===== config.mk =====
export PLATFORM = ihp-sg13g2
export DESIGN_NAME = pla_vector_sweeper_flat
export DESIGN_NICKNAME = d
export VERILOG_FILES = /design/src/rtl/pla_sweep_pkg.sv /design/src/rtl/pla_vector_sweeper_if.sv /design/src/rtl/pla_misr.sv /design/src/rtl/pla_vector_sweeper.sv /design/src/flat_wrapper.sv
export SDC_FILE = /design/constraint.sdc
export NUM_CORES = 1
export LEC_CHECK = 0
export BUFFER_PORTS_ARGS = -buffer_cell sg13g2_buf_2
export CORE_MARGIN = 20
export CORE_UTILIZATION = 45
export DETAILED_ROUTE_END_ITERATION = 7
export MAX_ROUTING_LAYER = Metal4
export PLACE_DENSITY = 0.71
export SYNTH_ARGS = -nofsm -noshare
export SYNTH_HDL_FRONTEND = slang
export SYNTH_HIERARCHICAL = 1
export SYNTH_SLANG_ARGS = --single-unit
export TNS_END_PERCENT = 20

===== constraint.sdc =====
create_clock -name clk -period 1.9 [get_ports clk]
set_clock_uncertainty 0.15 [all_clocks]
set_input_delay 0.19 -clock clk [delete_from_list [all_inputs] [get_ports clk]]
set_output_delay 0.19 -clock clk [all_outputs]
set_load 0.01 [all_outputs]

===== src/rtl/pla_sweep_pkg.sv =====
// Shared types and helpers for the PLA vector sweeper: FSM states, the default
// MISR polynomial and the single-step MISR update used by pla_misr.
package pla_sweep_pkg;

    typedef enum logic [1:0] {
        IDLE  = 2'd0,
        SWEEP = 2'd1,
        DRAIN = 2'd2,
        DONE  = 2'd3
    } sweep_state_e;

    localparam logic [15:0] DEFAULT_POLY = 16'h1021;

    // Widest signature misr_next can handle; narrower MISRs are zero-extended.
    localparam int MISR_MAX_W = 64;

    function automatic logic [MISR_MAX_W-1:0] misr_next(
        input logic [MISR_MAX_W-1:0] sig,
        input logic                  bit_in,
        input logic [MISR_MAX_W-1:0] poly,
        input int unsigned           width
    );
        logic [MISR_MAX_W-1:0] mask;
        logic [MISR_MAX_W-1:0] nxt;
        mask = (width >= MISR_MAX_W) ? '1 : ((64'd1 << width) - 64'd1);
        nxt  = (sig << 1) ^ (sig[6'(width - 1)] ? poly : '0)
             ^ {{(MISR_MAX_W-1){1'b0}}, bit_in};
        return nxt & mask;
    endfunction

endpackage


===== src/rtl/pla_vector_sweeper_if.sv =====
// Bus between the sweeper and the PLA under test / its controller.
// master = sweeper side, slave = environment side.
interface pla_vector_sweeper_if #(
    parameter int N_IN  = 8,
    parameter int SIG_W = 16
);
    logic              start;
    logic [N_IN-1:0]   x_out;
    logic              y_in;
    logic              busy;
    logic              done;
    logic [N_IN:0]     onset_count;
    logic [SIG_W-1:0]  signature;

    modport master (
        input  start, y_in,
        output x_out, busy, done, onset_count, signature
    );

    modport slave (
        output start, y_in,
        input  x_out, busy, done, onset_count, signature
    );
endinterface


===== src/rtl/pla_misr.sv =====
// Serial-input MISR: one response bit is shifted in per enabled cycle.
// clear has priority over enable; the seed after clear or reset is zero.
module pla_misr
    import pla_sweep_pkg::*;
#(
    parameter int               SIG_W = 16,
    parameter logic [SIG_W-1:0] POLY  = SIG_W'(DEFAULT_POLY)
) (
    input  logic             clk,
    input  logic             rst,
    input  logic             clear,
    input  logic             enable,
    input  logic             bit_in,
    output logic [SIG_W-1:0] signature
);

    logic [SIG_W-1:0] sig_q;
    logic [SIG_W-1:0] sig_d;

    always_comb begin
        sig_d = sig_q;
        if (clear) begin
            sig_d = '0;
        end else if (enable) begin
            sig_d = SIG_W'(misr_next(MISR_MAX_W'(sig_q), bit_in,
                                     MISR_MAX_W'(POLY), SIG_W));
        end
    end

    always_ff @(posedge clk) begin
        if (rst) begin
            sig_q <= '0;
        end else begin
            sig_q <= sig_d;
        end
    end

    assign signature = sig_q;

endmodule


===== src/rtl/pla_vector_sweeper.sv =====
// Exhaustive sweeper for an N_IN-input PLA: drives every vector, counts ones and
// compacts responses into a MISR. PLA_SWEEP_XOR_OFFSET_EN adds an XOR offset on x_out.
module pla_vector_sweeper
    import pla_sweep_pkg::*;
#(
    parameter int               N_IN  = 8,
    parameter int               PIPE  = 0,
    parameter int               SIG_W = 16,
    parameter logic [SIG_W-1:0] POLY  = SIG_W'(DEFAULT_POLY)
) (
    input  logic                 clk,
    input  logic                 rst,
`ifdef PLA_SWEEP_XOR_OFFSET_EN
    input  logic [N_IN-1:0]      offset,
`endif
    pla_vector_sweeper_if.master bus
);

    localparam logic [N_IN-1:0] LAST_VEC = '1;
    // Valid-pipe pattern seen on the edge that samples the final vector.
    localparam logic [PIPE:0]   LAST_PAT = (PIPE+1)'(1) << PIPE;

    sweep_state_e    state_q, state_d;
    logic [N_IN-1:0] counter_q, counter_d;
    logic [PIPE:0]   vld_q, vld_d;
    logic [N_IN:0]   onset_q, onset_d;
    logic            sample_en;
    logic            misr_clr;

    assign sample_en = vld_q[PIPE];

    // NOTE: every signal assigned in this block gets a default first, so no
    // path through the case leaves one unassigned and no latch is inferred.
    always_comb begin
        state_d   = state_q;
        counter_d = counter_q;
        onset_d   = onset_q;
        misr_clr  = 1'b0;

        if (sample_en) begin
            onset_d = onset_q + (N_IN+1)'(bus.y_in);
        end

        unique case (state_q)
            IDLE, DONE: begin
                if (bus.start) begin
                    state_d   = SWEEP;
                    counter_d = '0;
                    onset_d   = '0;
                    misr_clr  = 1'b1;
                end
            end
            SWEEP: begin
                if (counter_q == LAST_VEC) begin
                    state_d = (PIPE == 0) ? DONE : DRAIN;
                end else begin
                    counter_d = counter_q + 1'b1;
                end
            end
            DRAIN: begin
                if (vld_q == LAST_PAT) begin
                    state_d = DONE;
                end
            end
            default: state_d = IDLE;
        endcase

        // Bit 0 marks a cycle in which a vector is on x_out; it ages by one per edge.
        vld_d = (vld_q << 1) | (PIPE+1)'(state_d == SWEEP);
    end

    // NOTE: state registers use non-blocking assignments so every flop samples
    // the pre-edge values regardless of block ordering.
    always_ff @(posedge clk) begin
        if (rst) begin
            state_q   <= IDLE;
            counter_q <= '0;
            vld_q     <= '0;
            onset_q   <= '0;
        end else begin
            state_q   <= state_d;
            counter_q <= counter_d;
            vld_q     <= vld_d;
            onset_q   <= onset_d;
        end
    end

`ifdef PLA_SWEEP_XOR_OFFSET_EN
    logic [N_IN-1:0] offset_q;

    always_ff @(posedge clk) begin
        if (rst) begin
            offset_q <= '0;
        end else if (misr_clr) begin
            offset_q <= offset;
        end
    end

    assign bus.x_out = counter_q ^ offset_q;
`else
    assign bus.x_out = counter_q;
`endif

    pla_misr #(
        .SIG_W (SIG_W),
        .POLY  (POLY)
    ) u_misr (
        .clk       (clk),
        .rst       (rst),
        .clear     (misr_clr),
        .enable    (sample_en),
        .bit_in    (bus.y_in),
        .signature (bus.signature)
    );

    assign bus.busy        = (state_q == SWEEP) || (state_q == DRAIN);
    assign bus.done        = (state_q == DONE);
    assign bus.onset_count = onset_q;

endmodule

===== src/flat_wrapper.sv =====
// flat-port wrapper written by rule: the top's interface ports become plain ports
module pla_vector_sweeper_flat import pla_sweep_pkg::*;
#(
    parameter int               N_IN  = 8,
    parameter int               PIPE  = 0,
    parameter int               SIG_W = 16,
    parameter logic [SIG_W-1:0] POLY  = SIG_W'(DEFAULT_POLY)
)
  (clk, rst, bus_start, bus_y_in, bus_x_out, bus_busy, bus_done, bus_onset_count, bus_signature);
  pla_vector_sweeper_if #(.N_IN(N_IN), .SIG_W(SIG_W)) bus_i ();
  input  logic clk;
  input  logic rst;
  input wire logic [$bits(bus_i.start)-1:0] bus_start;
  input wire logic [$bits(bus_i.y_in)-1:0] bus_y_in;
  output wire logic [$bits(bus_i.x_out)-1:0] bus_x_out;
  output wire logic [$bits(bus_i.busy)-1:0] bus_busy;
  output wire logic [$bits(bus_i.done)-1:0] bus_done;
  output wire logic [$bits(bus_i.onset_count)-1:0] bus_onset_count;
  output wire logic [$bits(bus_i.signature)-1:0] bus_signature;
  assign bus_i.start = bus_start;
  assign bus_i.y_in = bus_y_in;
  assign bus_x_out = bus_i.x_out;
  assign bus_busy = bus_i.busy;
  assign bus_done = bus_i.done;
  assign bus_onset_count = bus_i.onset_count;
  assign bus_signature = bus_i.signature;
  pla_vector_sweeper #(.N_IN(N_IN), .PIPE(PIPE), .SIG_W(SIG_W), .POLY(POLY)) u_core (.clk(clk), .rst(rst), .bus(bus_i));
endmodule

Word-level counts from Yosys, hierarchy flattened --
Index checks and enable logic that the tools add are counted.
Operators by class: multiply operators 0, $lt $le $gt $ge 0, shift operators 0, add/sub/neg operators 2, div/mod/pow operators 0, reduce and logical (&&, ||, !) cells 6, equality and inequality tests 7, bitwise logic cells 2, multiplexer cells 13
Operators with widths (number):
- 2-to-1 mux 9 bit | 3
- 2-to-1 mux 8 bit | 2
- one-hot mux 8 bit (2 select lines) | 1
- bitwise XOR 16 x 1 -> 16 bit | 1
- bitwise XOR 16 x 13 -> 16 bit | 1
- 2-to-1 mux 13 bit | 1
- adder 9 x 1 -> 9 bit | 1
- adder 8 x 1 -> 8 bit, second input constant | 1
- equality test 8 bit, second input constant | 1
- 2-to-1 mux 2 bit | 3
- one-hot mux 2 bit (3 select lines) | 1
- equality test 2 x 1 -> 1 bit, second input constant | 2
- equality test 2 bit, second input constant | 2
- != test 2 bit, second input constant | 2
- OR reduction 2 bit | 2
- AND reduction 3 bit | 1
- logical NOT 2 bit | 1
- 2-to-1 mux 1 bit | 2
- nonzero test 2 bit | 1
- logical OR 1 bit | 1
Word-level totals: bits in read-only memories 0, logic and storage cells 35, output and inout port bits 35, memories 0, bits of input ports 4, flip-flop bits (word level) 36, bits in writable memories 0, latch bits 0

Depth between registers and ports, before layout --
Gate-level depths: netlist (run 1).
depth after elaboration 4, mapped depth 6, gate-level depth less buffers 6

Modules after synthesis --
Netlist (run 1), hierarchy kept.
By module, submodules not included:
- pla_vector_sweeper | times used 1, cells an instance 112, sequential area each 979.8 µm², area an instance 1863.3 µm²
- pla_misr | times used 1, cells an instance 71, sequential area each 783.8 µm², area an instance 1342.7 µm²

Worst setup path before layout (run 1) --
No wires, ideal clock.
kind register -> register, start point register u_core.counter_q[1], in the netlist u_core/bus.x_out[1], end point register u_core.state_q[1], clock period less this slack 1071 ps, buffers on the path 0, library setup time 126 ps, data required time 1624 ps, data arrival time 795 ps, stages on the path, launching flop included 5, slack 829 ps, cell sequence dfrbpq_1 and4_2 and3_1 nand4_1 a21oi_1
Between the ends: word-level cells in the longest chain between the ends 3
Ends and longest elaborated chain:
- from (decl) | line pla_vector_sweeper.sv:24 | logic [N_IN-1:0] counter_q, counter_d;
- from (signal assigned) | line pla_vector_sweeper.sv:82 | counter_q <= counter_d;
- equality test 8 bit | line pla_vector_sweeper.sv:54 | if (counter_q == LAST_VEC) begin
- 2-to-1 mux 2 bit | line pla_vector_sweeper.sv:54
- one-hot mux 2 bit (3 select lines) | line pla_vector_sweeper.sv:44 | unique case (state_q)
- to (signal assigned) | line pla_vector_sweeper.sv:81 | state_q <= state_d;
- to (decl) | line pla_vector_sweeper.sv:23 | sweep_state_e state_q, state_d;
No other way between the ends. A chain may end at the register's enable or synchronous reset.

Final worst setup path (run 1) --
start point register u_core.counter_q[4], in the netlist u_core/bus.x_out[4], end point register u_core.counter_q[5], in the netlist u_core/bus.x_out[5]
Between the ends: word-level cells in the longest chain between the ends 3, elaborated cells on any way between the ends 6, classes of those cells add/sub: 1; eq/ne: 2; mux: 2; reduce/logical: 1
Ends and longest elaborated chain (line):
- adder 8 x 1 -> 8 bit / equality test 8 bit (equally long branches) | pla_vector_sweeper.sv:57, pla_vector_sweeper.sv:54
- 2-to-1 mux 8 bit / != test 2 bit (equally long branches)
- one-hot mux 8 bit (2 select lines) / AND reduction 3 bit (equally long branches)
Parallel ways exist; a longest one is shown, timed or not. The select of a mux whose other input is x is not followed.

==> metrics.md, run 1 <==
| Metric | Value |
|---|---|
| Critical R2R Launch | `u_core/bus.x_out[4]$_SDFFE_PP0P_` |
| Die area | `~15,000 um2` |
| Core Box Area | `around 6700 um2` |
| Slowest-stage cell, CP | `o21ai_1` |
| Max Cap Viol | `0` |
| Gr ovfl total | `0` |
| Dominant cell type by area after synthesis | `dfrbpq_1` |
| Crit-path cells | `nand4_1 -> o21ai_1 -> a22oi_1 -> o21ai_1` |
| Min-Delay Startpoint | `bus_start` |
| Maximum clock frequency | `approximately 760 MHz` |
| Synth top area share | `0.550` |
| Status | `complete, no violations` |
| Routed length per placed instance | `20.5 um` |
| Metal2 wire length | `3190 um` |
| Worst-Skew Late Latency | `around 220 ps` |
| Layout cell share with drive strength beyond 1 | `0.238` |
| Cell Pwr Density | `375 nW/um2` |
| Crit-path most repeated cell | `o21ai_1` |
| Req. time, crit path | `roughly 1800 ps` |
| Metal3 WL | `2290 um` |
| Worst Max-Slew Pin Slew | `between 400 and 500 ps` |
| Design area | `3930 um2` |
| N_taps | `0` |
| I/O pins | `39` |
| Most used DFF post-synth | `dfrbpq_1` |
| Seq. cell area | `~1800 um2` |
| Largest cells by area after synthesis | `dfrbpq_1 55%, a21oi_2 5.0%, nand2_1 5.0%` |
| Hold Fails Final Rpt | `0` |
| Clock Tree Buf Depth | `2` |
| Netlist cell types | `28` |
| R2r setup slk | `580 ps` |
| Layout fillers | `384` |
| Setup Buffers After CTS | `0` |
| Syn Area/Cell | `~18 um2` |
| Final setup vio count | `0` |
| Pins over their fanout limit | `0` |
| Cell Area, Synth | `3210 um2` |
| Final WL | `5510 um` |
| TritonCTS Buffers | `9` |
| Synth Instances | `approximately 180` |
| Post-synthesis sequential area ratio | `0.550` |
| Buffers on Ports | `38` |
| Total negative slack | `0 ps` |
| VDD IR-drop max | `3.66 mV` |
| Post-route minimum period | `around 1300 ps` |
| DR vias | `1,380` |
| HPWL after DPL | `4130 um` |
| RSZ-0062 raised after global routing | `no` |
| Iteration-0 DRC Markers | `just over 90` |
| Clock slew at reported path FFs | `40 ps` |
| Slew Limit Fails | `0` |
| Lkg Pwr | `183 nW` |
| Multi-input combinational cell area | `1300 um2` |
| CTS Root Cell | `buf_4` |
| Hold Path Sink | `u_core/sample_en$_SDFF_PP0_` |
| Total GRT Usage | `0.0734` |
| Clock sink count | `36` |
| Kind of critical path | `register to register` |
| Flops & latches, synth | `36` |
| Via density | `5.13` |
| Cells on worst reg2reg path | `4` |
| DR WL Metal4 | `23 um` |
| Worst hold path class | `input pin to register` |
| Initial antenna violation count | `0` |
| CP arrival | `1260 ps` |
| Critical path's largest stage delay | `around 380 ps` |
| End of the worst register-to-register path | `u_core/bus.x_out[5]$_SDFFE_PP0P_` |
| First-pass GRT wire length | `8980 um` |
| Top delay family on crit path | `compound AO/OA/AOI/OAI gates` |
| Setup slack at placement | `596 ps` |
| # resized after CTS | `0` |
| Most frequent cells after synthesis | `36 x dfrbpq_1, 22 x nand2_1, 15 x nand2b_1` |
| Most common cell in the netlist | `dfrbpq_1` |
| Starting Density | `0.481` |
| CP Launch Type | `register` |
| Post-route DRC violation count | `0` |
| Setup crit end kind | `register` |
| Largest net degree at the start of global routing | `9` |
| First-pass iteration count of the detailed router | `4` |
| PnR worst setup slack | `about 580 ps` |
| Post-DRT Antenna Nets | `0` |
| Tcrit/Tclk final | `0.697` |
| WHS Path Cells | `3` |
| Placed cell area | `~3800 um2` |
| Ys Warns | `5` |
| CTS Hold Buffers Added | `0` |
| Vias in the first global route | `approximately 1,400` |
| Top layer in use | `Metal4` |
| CTS tree | `built` |
| Buf+Inv Stages, Crit Path | `0` |
| Area Overhead vs Synth | `22.6%` |
| Slew HR | `0.833` |
| Final #Nets | `between 200 and 300` |
| Die H | `124 um` |
| CP max FO | `8` |
| CTS H-tree lvls | `3` |
| Diode count | `0` |
| # rows | `21` |
| Placer Congestion | `between 0.6 and 0.7` |
| Die Wd | `~120 um` |
[routing by layer]
metal | up-vias | GRT usage
Metal1 | 778 | -
Metal2 | 596 | 0.140
Metal3 | 6 | 0.0786
Metal4 | 0 | 0
Metal5 | - | -
[cell type report]
cell class                 instances  share of cell area
sequential                        36               0.449
multi-input combinational        128               0.330
timing repair buffer              46               0.102
tie                               36              0.0665
clock buffer                       9              0.0332
inverter                          10              0.0138
clock inverter                     4             0.00554
[power breakdown]
part,internal [W],total [W],switching [W]
combinational,0.0000273,0.0000752,0.0000479
clock,0.000180,0.000355,0.000175
sequential,0.00104,0.00104,0.00000737
total,0.00124,0.00147,0.000230
[flip-flops by register name, indices dropped and copies added (netlist names)]
register and count:
u_core/sample_en 1, u_core/bus.onset_count 9, u_core/bus.x_out 8, u_core/u_misr/signature 16, u_core/state_q 2
[through the flow]
stage                     power, W  instances   util  hold WS (ps)
after CTS                  0.00149        269  0.590          48.4
after detailed placement   0.00113        256  0.567           159
final                      0.00147        269  0.590          61.5
after global routing       0.00153        269  0.590          54.0
after floorplan            0.00111        217      -           155
after global placement     0.00113        256  0.567           151
[worst max-delay path by stage]
stage | startpoint | depth (start not counted) | slack [ps] | to
after floorplan | u_core/bus.x_out[1]$_SDFFE_PP0P_ | 4 | 830 | u_core/state_q[1]$_SDFF_PP0_
after global routing | u_core/bus.x_out[4]$_SDFFE_PP0P_ | 4 | 450 | u_core/bus.x_out[5]$_SDFFE_PP0P_
final | u_core/bus.x_out[4]$_SDFFE_PP0P_ | 4 | 580 | u_core/bus.x_out[5]$_SDFFE_PP0P_
after CTS | u_core/bus.x_out[4]$_SDFFE_PP0P_ | 4 | 580 | u_core/bus.x_out[5]$_SDFFE_PP0P_
after detailed placement | u_core/bus.x_out[4]$_SDFFE_PP0P_ | 4 | 600 | u_core/bus.x_out[5]$_SDFFE_PP0P_
after global placement | u_core/state_q[1]$_SDFF_PP0_ | 6 | 620 | u_core/u_misr/signature[15]$_SDFFE_PP0P_
[logic make-up (layout without fill, tap and decap cells)]
| family | Yosys count | after routing | share of synthesized area |
|---|---|---|---|
| flip-flops | 36 | 36 | 0.550 |
| other | 2 | 36 | 0.00453 |
| multiplexers | 1 | 1 | 0.00566 |
| AND/OR/NAND/NOR | 79 | 79 | 0.221 |
| XOR/XNOR | 13 | 13 | 0.0589 |
| buffers and inverters | 17 | 69 | 0.0407 |
| AO/OA/AOI/OAI | 35 | 35 | 0.119 |
[worst min-delay path: cells and delay by family]
kind | cells | cell delay (ps)
buffers and inverters | 1 | 80
AND/OR/NAND/NOR | 1 | 60
AO/OA/AOI/OAI | 1 | 70
[placed cells by master, fill, tap and decap left out, types with 9 or more instances in the layout]
cell type	synthesis	layout
nand2_1	22	22
nand2b_1	15	15
buf_4	0	9
tiehi	2	36
inv_1	10	14
a21oi_2	11	11
buf_2	5	38
o21ai_1	11	11
dfrbpq_1	36	36
a21oi_1	10	10
nor2_1	13	13
Note: power is estimated with default switching activity, not from simulation.
==> run 2: changes to the inputs <==
clock period = 1.33 ns   (was 1.9 ns; I/O delays follow)
==> metrics.md, run 2 (synthesis gave the netlist of run 1 again) <==
| Metric | Value |
|---|---|
| Status | `complete, no violations` |
| Clock slew at reported path FFs | `40 ps (about the same)` |
| Placer Congestion | `0.613 (+1.7%)` |
| Setup crit end | `u_core/u_misr/signature[11]$_SDFFE_PP0P_` |
| RSZ-0062 raised after global routing | `no` |
| N_taps | `0 (unchanged)` |
| CTS H-tree lvls | `3 (unchanged)` |
| Setup Buffers After CTS | `0 (unchanged)` |
| HPWL after DPL | `4130 um (about the same)` |
| Diode count | `0 (unchanged)` |
| Cell Pwr Density | `530 nW/um2 (+41%)` |
| Gr ovfl total | `0 (unchanged)` |
| CP max FO | `8 (unchanged)` |
| Worst-Skew Late Latency | `230 ps (about the same)` |
| CTS Root Cell | `buf_4` |
| I/O pins | `39 (unchanged)` |
| Clock Tree Buf Depth | `2 (unchanged)` |
| Via density | `4.97 (-3.1%)` |
| Final hold slack | `14.9 ps (-46.6 ps)` |
| End of the worst register-to-register path | `u_core/u_misr/signature[11]$_SDFFE_PP0P_` |
| First-pass GRT wire length | `8790 um (-2.1%)` |
| Area Overhead vs Synth | `24.1%` |
| Largest net degree at the start of global routing | `9 (unchanged)` |
| Max Cap Viol | `0 (unchanged)` |
| First-pass iteration count of the detailed router | `4 (unchanged)` |
| CTS tree | `built` |
| Tcrit/Tclk final | `0.920 (+0.223)` |
| Initial antenna violation count | `0 (unchanged)` |
| Slew Limit Fails | `0 (unchanged)` |
| Final #Nets | `275 (+1.5%)` |
| Starting Density | `0.481 (unchanged)` |
| Die Wd | `124 um (unchanged)` |
| DR vias | `1,357 (-1.7%)` |
| Buffers on Ports | `38 (unchanged)` |
| VDD IR-drop max | `3.35 mV (-8.5%)` |
| Max reg flops | `16 (unchanged)` |
| Vias in the first global route | `1,459 (+0.90%)` |
| Maximum clock frequency | `818 MHz (+8.3%)` |
| Core Box Area | `6670 um2 (unchanged)` |
| Worst Setup SP | `u_core/state_q[1]$_SDFF_PP0_` |
| CP Launch Type | `register` |
| Cells on worst reg2reg path | `6 (+2)` |
| Slew HR | `0.929 (+0.0956)` |
| Post-DRT Antenna Nets | `0 (unchanged)` |
| Iteration-0 DRC Markers | `61 (-33%)` |
| Final WL | `5380 um (-2.3%)` |
| Layout cell share with drive strength beyond 1 | `0.242 (+0.00384)` |
| Total negative slack | `0 ps (unchanged)` |
| # rows | `21 (unchanged)` |
| Final setup vio count | `0 (unchanged)` |
| Routed length per placed instance | `19.7 um (-3.7%)` |
| R2r setup slk | `110 ps (-470 ps)` |
| Hold Fails Final Rpt | `0 (unchanged)` |
| Critical R2R Launch | `u_core/state_q[1]$_SDFF_PP0_` |
| Pins over their fanout limit | `0 (unchanged)` |
| Req. time, crit path | `1290 ps (-550 ps)` |
| CP arrival | `1180 ps (-80 ps)` |
| Worst hold path class | `input pin to register` |
| Commonest cells after routing, fill and taps aside | `39 x buf_2, 36 x dfrbpq_1, 36 x tiehi, 22 x nand2_1, 15 x nand2b_1` |
| Kind of critical path | `register to register` |
| Worst Max-Slew Pin Slew | `179 ps (-240 ps)` |
| Die H | `124 um (unchanged)` |
| TritonCTS Buffers | `9 (unchanged)` |
| Lkg Pwr | `183 nW (about the same)` |
| Post-route DRC violation count | `0 (unchanged)` |
| Post-route minimum period | `1220 ps (-101 ps)` |
| Most common cell after layout, fill and taps aside | `buf_2` |
| Total GRT Usage | `0.0721 (-0.00137)` |
| Setup crit end kind | `register` |
| Clock sink count | `36 (unchanged)` |
| Die area | `15,500 um2 (unchanged)` |
run 2: worst max-delay path, stage by stage, from the launching register on:
cell,delay [ps]
dfrbpq_1,250
xnor2_1,180
nand2_1,140
inv_1,60
or2_2,130
buf_4,150
a21oi_1,40
run 2: worst min path at each step:
stage | start | endpoint | slack (ps) | depth (start not counted)
6_report | bus_start | u_core/sample_en$_SDFF_PP0_ | 10 | 3
5_1_grt | bus_start | u_core/state_q[0]$_SDFF_PP0_ | 5 | 3
4_1_cts | bus_start | u_core/state_q[0]$_SDFF_PP0_ | 2 | 3
3_5_place_dp | u_core/u_misr/signature[5]$_SDFFE_PP0P_ | u_core/u_misr/signature[6]$_SDFFE_PP0P_ | 160 | 2
3_3_place_gp | u_core/u_misr/signature[6]$_SDFFE_PP0P_ | u_core/u_misr/signature[7]$_SDFFE_PP0P_ | 150 | 2
2_1_floorplan | bus_start | u_core/sample_en$_SDFF_PP0_ | 120 | 2
run 2: layout make-up:
type	instances	area, um2
fillers	371	2690
flip-flops and latches	36	1760
multi-input cells	128	1300
repair buffers	50	450
tie cells	36	261
clock buffers	9	131
inverters	10	54.4
clock inverters	4	21.8
run 2: timing repair:
| action | in CTS | in global routing |
|---|---|---|
| hold buffers | 1 | 0 |
| resized for setup | 0 | 0 |
| hold endpoints to repair | 2 | 0 |
| setup endpoints to repair | 0 | 0 |
run 2: layer usage:
layer	share of wire	global-route usage	wire [um]
Metal3	0.43	0.0802	2330
Metal2	0.56	0.133	3020
Metal4	0.0065	0	35
Metal5	0	-	0
run 2: where the power goes:
part | switching, W | internal [W]
clock network | 0.000251 | 0.000256
logic | 0.0000661 | 0.0000433
registers | 0.0000117 | 0.00148
run 2: stage by stage:
| stage | util | setup WS (ps) | instances | cell area (um2) | total power (W) |
|---|---|---|---|---|---|
| after CTS | 0.597 | 107 | 273 | 3980 | 0.00213 |
| final | 0.597 | 107 | 273 | 3980 | 0.00211 |
| after global routing | 0.597 | 20.2 | 273 | 3980 | 0.00220 |
| after global placement | 0.571 | 109 | 259 | 3810 | 0.00162 |
| after floorplan | - | 259 | 217 | 3450 | 0.00159 |
| after detailed placement | 0.571 | 133 | 259 | 3810 | 0.00162 |
==> run 3: changes to the inputs <==
--- a/config.mk
+++ b/config.mk
@@ -8,8 +8,8 @@
 export BUFFER_PORTS_ARGS = -buffer_cell sg13g2_buf_2
 export CORE_MARGIN = 20
-export CORE_UTILIZATION = 45
+export CORE_UTILIZATION = 50
 export DETAILED_ROUTE_END_ITERATION = 7
 export MAX_ROUTING_LAYER = Metal4
-export PLACE_DENSITY = 0.71
+export PLACE_DENSITY = 0.77
 export SYNTH_ARGS = -nofsm -noshare
 export SYNTH_HDL_FRONTEND = slang
==> constraint.sdc (replaced) <==
create_clock -name clk -period 1.49 [get_ports clk]
set_clock_uncertainty 0.15 [all_clocks]
set_input_delay 0.149 -clock clk [delete_from_list [all_inputs] [get_ports clk]]
set_output_delay 0.149 -clock clk [all_outputs]
set_load 0.05 [all_outputs]
==> metrics.md, run 3 (synthesis gave the netlist of run 1 again) <==
| Metric | Value |
|---|---|
| Status | `complete, no violations` |
| Total GRT Usage | `0.0732 (+0.00115)` |
| CP Launch Type | `register` |
| Clock sink count | `36 (unchanged)` |
| CTS Root Cell | `buf_4` |
| HPWL after DPL | `3960 um (-4.2%)` |
| Slew HR | `0.846 (-0.0822)` |
| Final #Nets | `273 (-0.73%)` |
| Crit-path cells | `nand4_1 -> o21ai_1 -> a22oi_1 -> o21ai_1` |
| WHS Path Cells | `3 (unchanged)` |
| Combinational share of power | `0.059 (+0.007)` |
| Post-route DRC violation count | `0 (unchanged)` |
| Cells on worst reg2reg path | `4 (-2)` |
| Starting Density | `0.532 (+0.0514)` |
| Gr ovfl total | `0 (unchanged)` |
| DR vias | `1,351 (-0.44%)` |
| End of the worst register-to-register path | `u_core/bus.x_out[2]$_SDFFE_PP0P_` |
| Initial antenna violation count | `0 (unchanged)` |
| Pint | `0.00159 W (-11%)` |
| CTS Hold Buffers Added | `1 (unchanged)` |
| Final setup vio count | `0 (unchanged)` |
| # resized after CTS | `0 (unchanged)` |
| Routed length per placed instance | `18.9 um (-4.2%)` |
| Worst-Skew Late Latency | `220 ps (about the same)` |
| Placer Congestion | `0.588 (-4.2%)` |
| Seq. cell area | `1760 um2 (unchanged)` |
| Hold Path Sink | `u_core/sample_en$_SDFF_PP0_` |
| Seq pwr share | `0.702 (-0.006)` |
| Post-DRT Antenna Nets | `0 (unchanged)` |
| Slowest-stage cell, CP | `o21ai_1` |
| Maximum clock frequency | `791 MHz (-3.3%)` |
| Max reg flops | `16 (unchanged)` |
| Setup Buffers After CTS | `0 (unchanged)` |
| Pins over their fanout limit | `0 (unchanged)` |
| Cell Pwr Density | `479 nW/um2 (-9.6%)` |
| Critical path's largest stage delay | `360 ps (+110 ps)` |
| Final WL | `5110 um (-4.9%)` |
| R2r setup slk | `230 ps (+120 ps)` |
| Clock Tree Buf Depth | `2 (unchanged)` |
| Hold Fails Final Rpt | `0 (unchanged)` |
| Req. time, crit path | `1430 ps (+140 ps)` |
| Largest net degree at the start of global routing | `9 (unchanged)` |
| Final hold slack | `6.90 ps (-7.95 ps)` |
| Die Wd | `120 um (-3.5%)` |
| N_taps | `0 (unchanged)` |
| Tcrit/Tclk final | `0.849 (-0.0708)` |
| VDD IR-drop max | `2.86 mV (-14%)` |
| Sw frac | `0.163 (+0.00703)` |
| Slew Limit Fails | `0 (unchanged)` |
| Buffers on Ports | `38 (unchanged)` |
| Critical R2R Launch | `u_core/bus.x_out[4]$_SDFFE_PP0P_` |
| Iteration-0 DRC Markers | `13 (-79%)` |
| # rows | `20 (-4.8%)` |
| Total negative slack | `0 ps (unchanged)` |
| Max Cap Viol | `0 (unchanged)` |
| Placed Cells incl. Taps | `257 (-0.77%)` |
| Switching Power | `0.000309 W (-6.0%)` |
| Post-route minimum period | `1260 ps (+41.6 ps)` |
| CP max FO | `8 (unchanged)` |
| CTS tree | `built` |
| Die H | `120 um (-3.5%)` |
| Min-Delay Startpoint | `bus_start` |
| Post-layout util | `0.657 (+0.0602)` |
| TritonCTS Buffers | `9 (unchanged)` |
| Via density | `4.99 (+0.29%)` |
| Most common cell after layout, fill and taps aside | `buf_2` |
| RSZ-0062 raised after global routing | `no` |
| Clock power share | `0.239 (-0.002)` |
| Worst Max-Slew Pin Slew | `385 ps (+206 ps)` |
| Area Overhead vs Synth | `23.4%` |
| Layout fillers | `312 (-16%)` |
| Core Box Area | `6020 um2 (-9.7%)` |
| Diode count | `0 (unchanged)` |
| Multi-input combinational cell area | `1300 um2 (unchanged)` |
| Clock slew at reported path FFs | `40 ps (about the same)` |
| CP arrival | `1200 ps (+20 ps)` |
| Commonest cells after routing, fill and taps aside | `39 x buf_2, 36 x dfrbpq_1, 36 x tiehi, 22 x nand2_1, 15 x nand2b_1` |
| First-pass GRT wire length | `8250 um (-6.1%)` |
| I/O pins | `39 (unchanged)` |
| Kind of critical path | `register to register` |
| CTS H-tree lvls | `3 (unchanged)` |
| Worst hold path class | `input pin to register` |
| Crit-path most repeated cell | `o21ai_1` |
| Non-Filler Instances | `271 (-0.73%)` |
| Layout cell share with drive strength beyond 1 | `0.240 (-0.00191)` |
| First-pass iteration count of the detailed router | `4 (unchanged)` |
| Vias in the first global route | `1,406 (-3.6%)` |
| Die area | `14,400 um2 (-6.8%)` |
| Setup crit end kind | `register` |
| Lkg Pwr | `145 nW (-21%)` |
run 3: power groups by stage:
stage                     clock network, W  logic [W]  registers [W]
after global placement                   0   0.000110        0.00135
after CTS                         0.000469   0.000113        0.00133
after global routing              0.000512   0.000125        0.00133
final                             0.000452   0.000113        0.00133
after floorplan                          0  0.0000715        0.00136
after detailed placement                 0   0.000111        0.00135
run 3: metal layers:
| layer | up-vias | track usage | wire length (um) |
|---|---|---|---|
| Metal4 | 0 | 0 | 2 |
| Metal3 | 2 | 0.0812 | 2260 |
| Metal1 | 781 | - | - |
| Metal2 | 568 | 0.136 | 2850 |
| Metal5 | - | - | 0 |
run 3: metrics by stage:
| stage | setup slack, ps | total power (W) | area, um2 |
|---|---|---|---|
| 2_1_floorplan | 253 | 0.00143 | 3450 |
| 3_3_place_gp | 224 | 0.00146 | 3790 |
| 3_5_place_dp | 231 | 0.00146 | 3790 |
| 4_1_cts | 213 | 0.00191 | 3960 |
| 5_1_grt | 95.1 | 0.00197 | 3960 |
| 6_report | 225 | 0.00190 | 3960 |
run 3: worst max-delay path, delay by kind of cell (launching register included):
kind | cells | cell delay, ps
simple gates | 1 | 150
flops | 1 | 240
compound gates | 3 | 600
run 3: how the worst max path moves through the flow:
stage | from | depth (start not counted) | slack [ps] | endpoint
floorplan | u_core/bus.x_out[1]$_SDFFE_PP0P_ | 4 | 250 | u_core/state_q[1]$_SDFF_PP0_
global placement | u_core/state_q[1]$_SDFF_PP0_ | 6 | 220 | u_core/u_misr/signature[13]$_SDFFE_PP0P_
detailed placement | u_core/bus.x_out[4]$_SDFFE_PP0P_ | 4 | 230 | u_core/bus.x_out[2]$_SDFFE_PP0P_
CTS | u_core/state_q[1]$_SDFF_PP0_ | 6 | 210 | u_core/u_misr/signature[13]$_SDFFE_PP0P_
global route | u_core/state_q[1]$_SDFF_PP0_ | 6 | 100 | u_core/u_misr/signature[13]$_SDFFE_PP0P_
finish | u_core/bus.x_out[4]$_SDFFE_PP0P_ | 4 | 230 | u_core/bus.x_out[2]$_SDFFE_PP0P_
run 3: final cells by class:
type                    instances  share of cell area
clock buffers                   9              0.0330
clock inverters                 4             0.00550
inverters                      10              0.0138
multi-input cells             128               0.328
flip-flops and latches         36               0.446
tie cells                      36              0.0660
repair buffers                 48               0.108
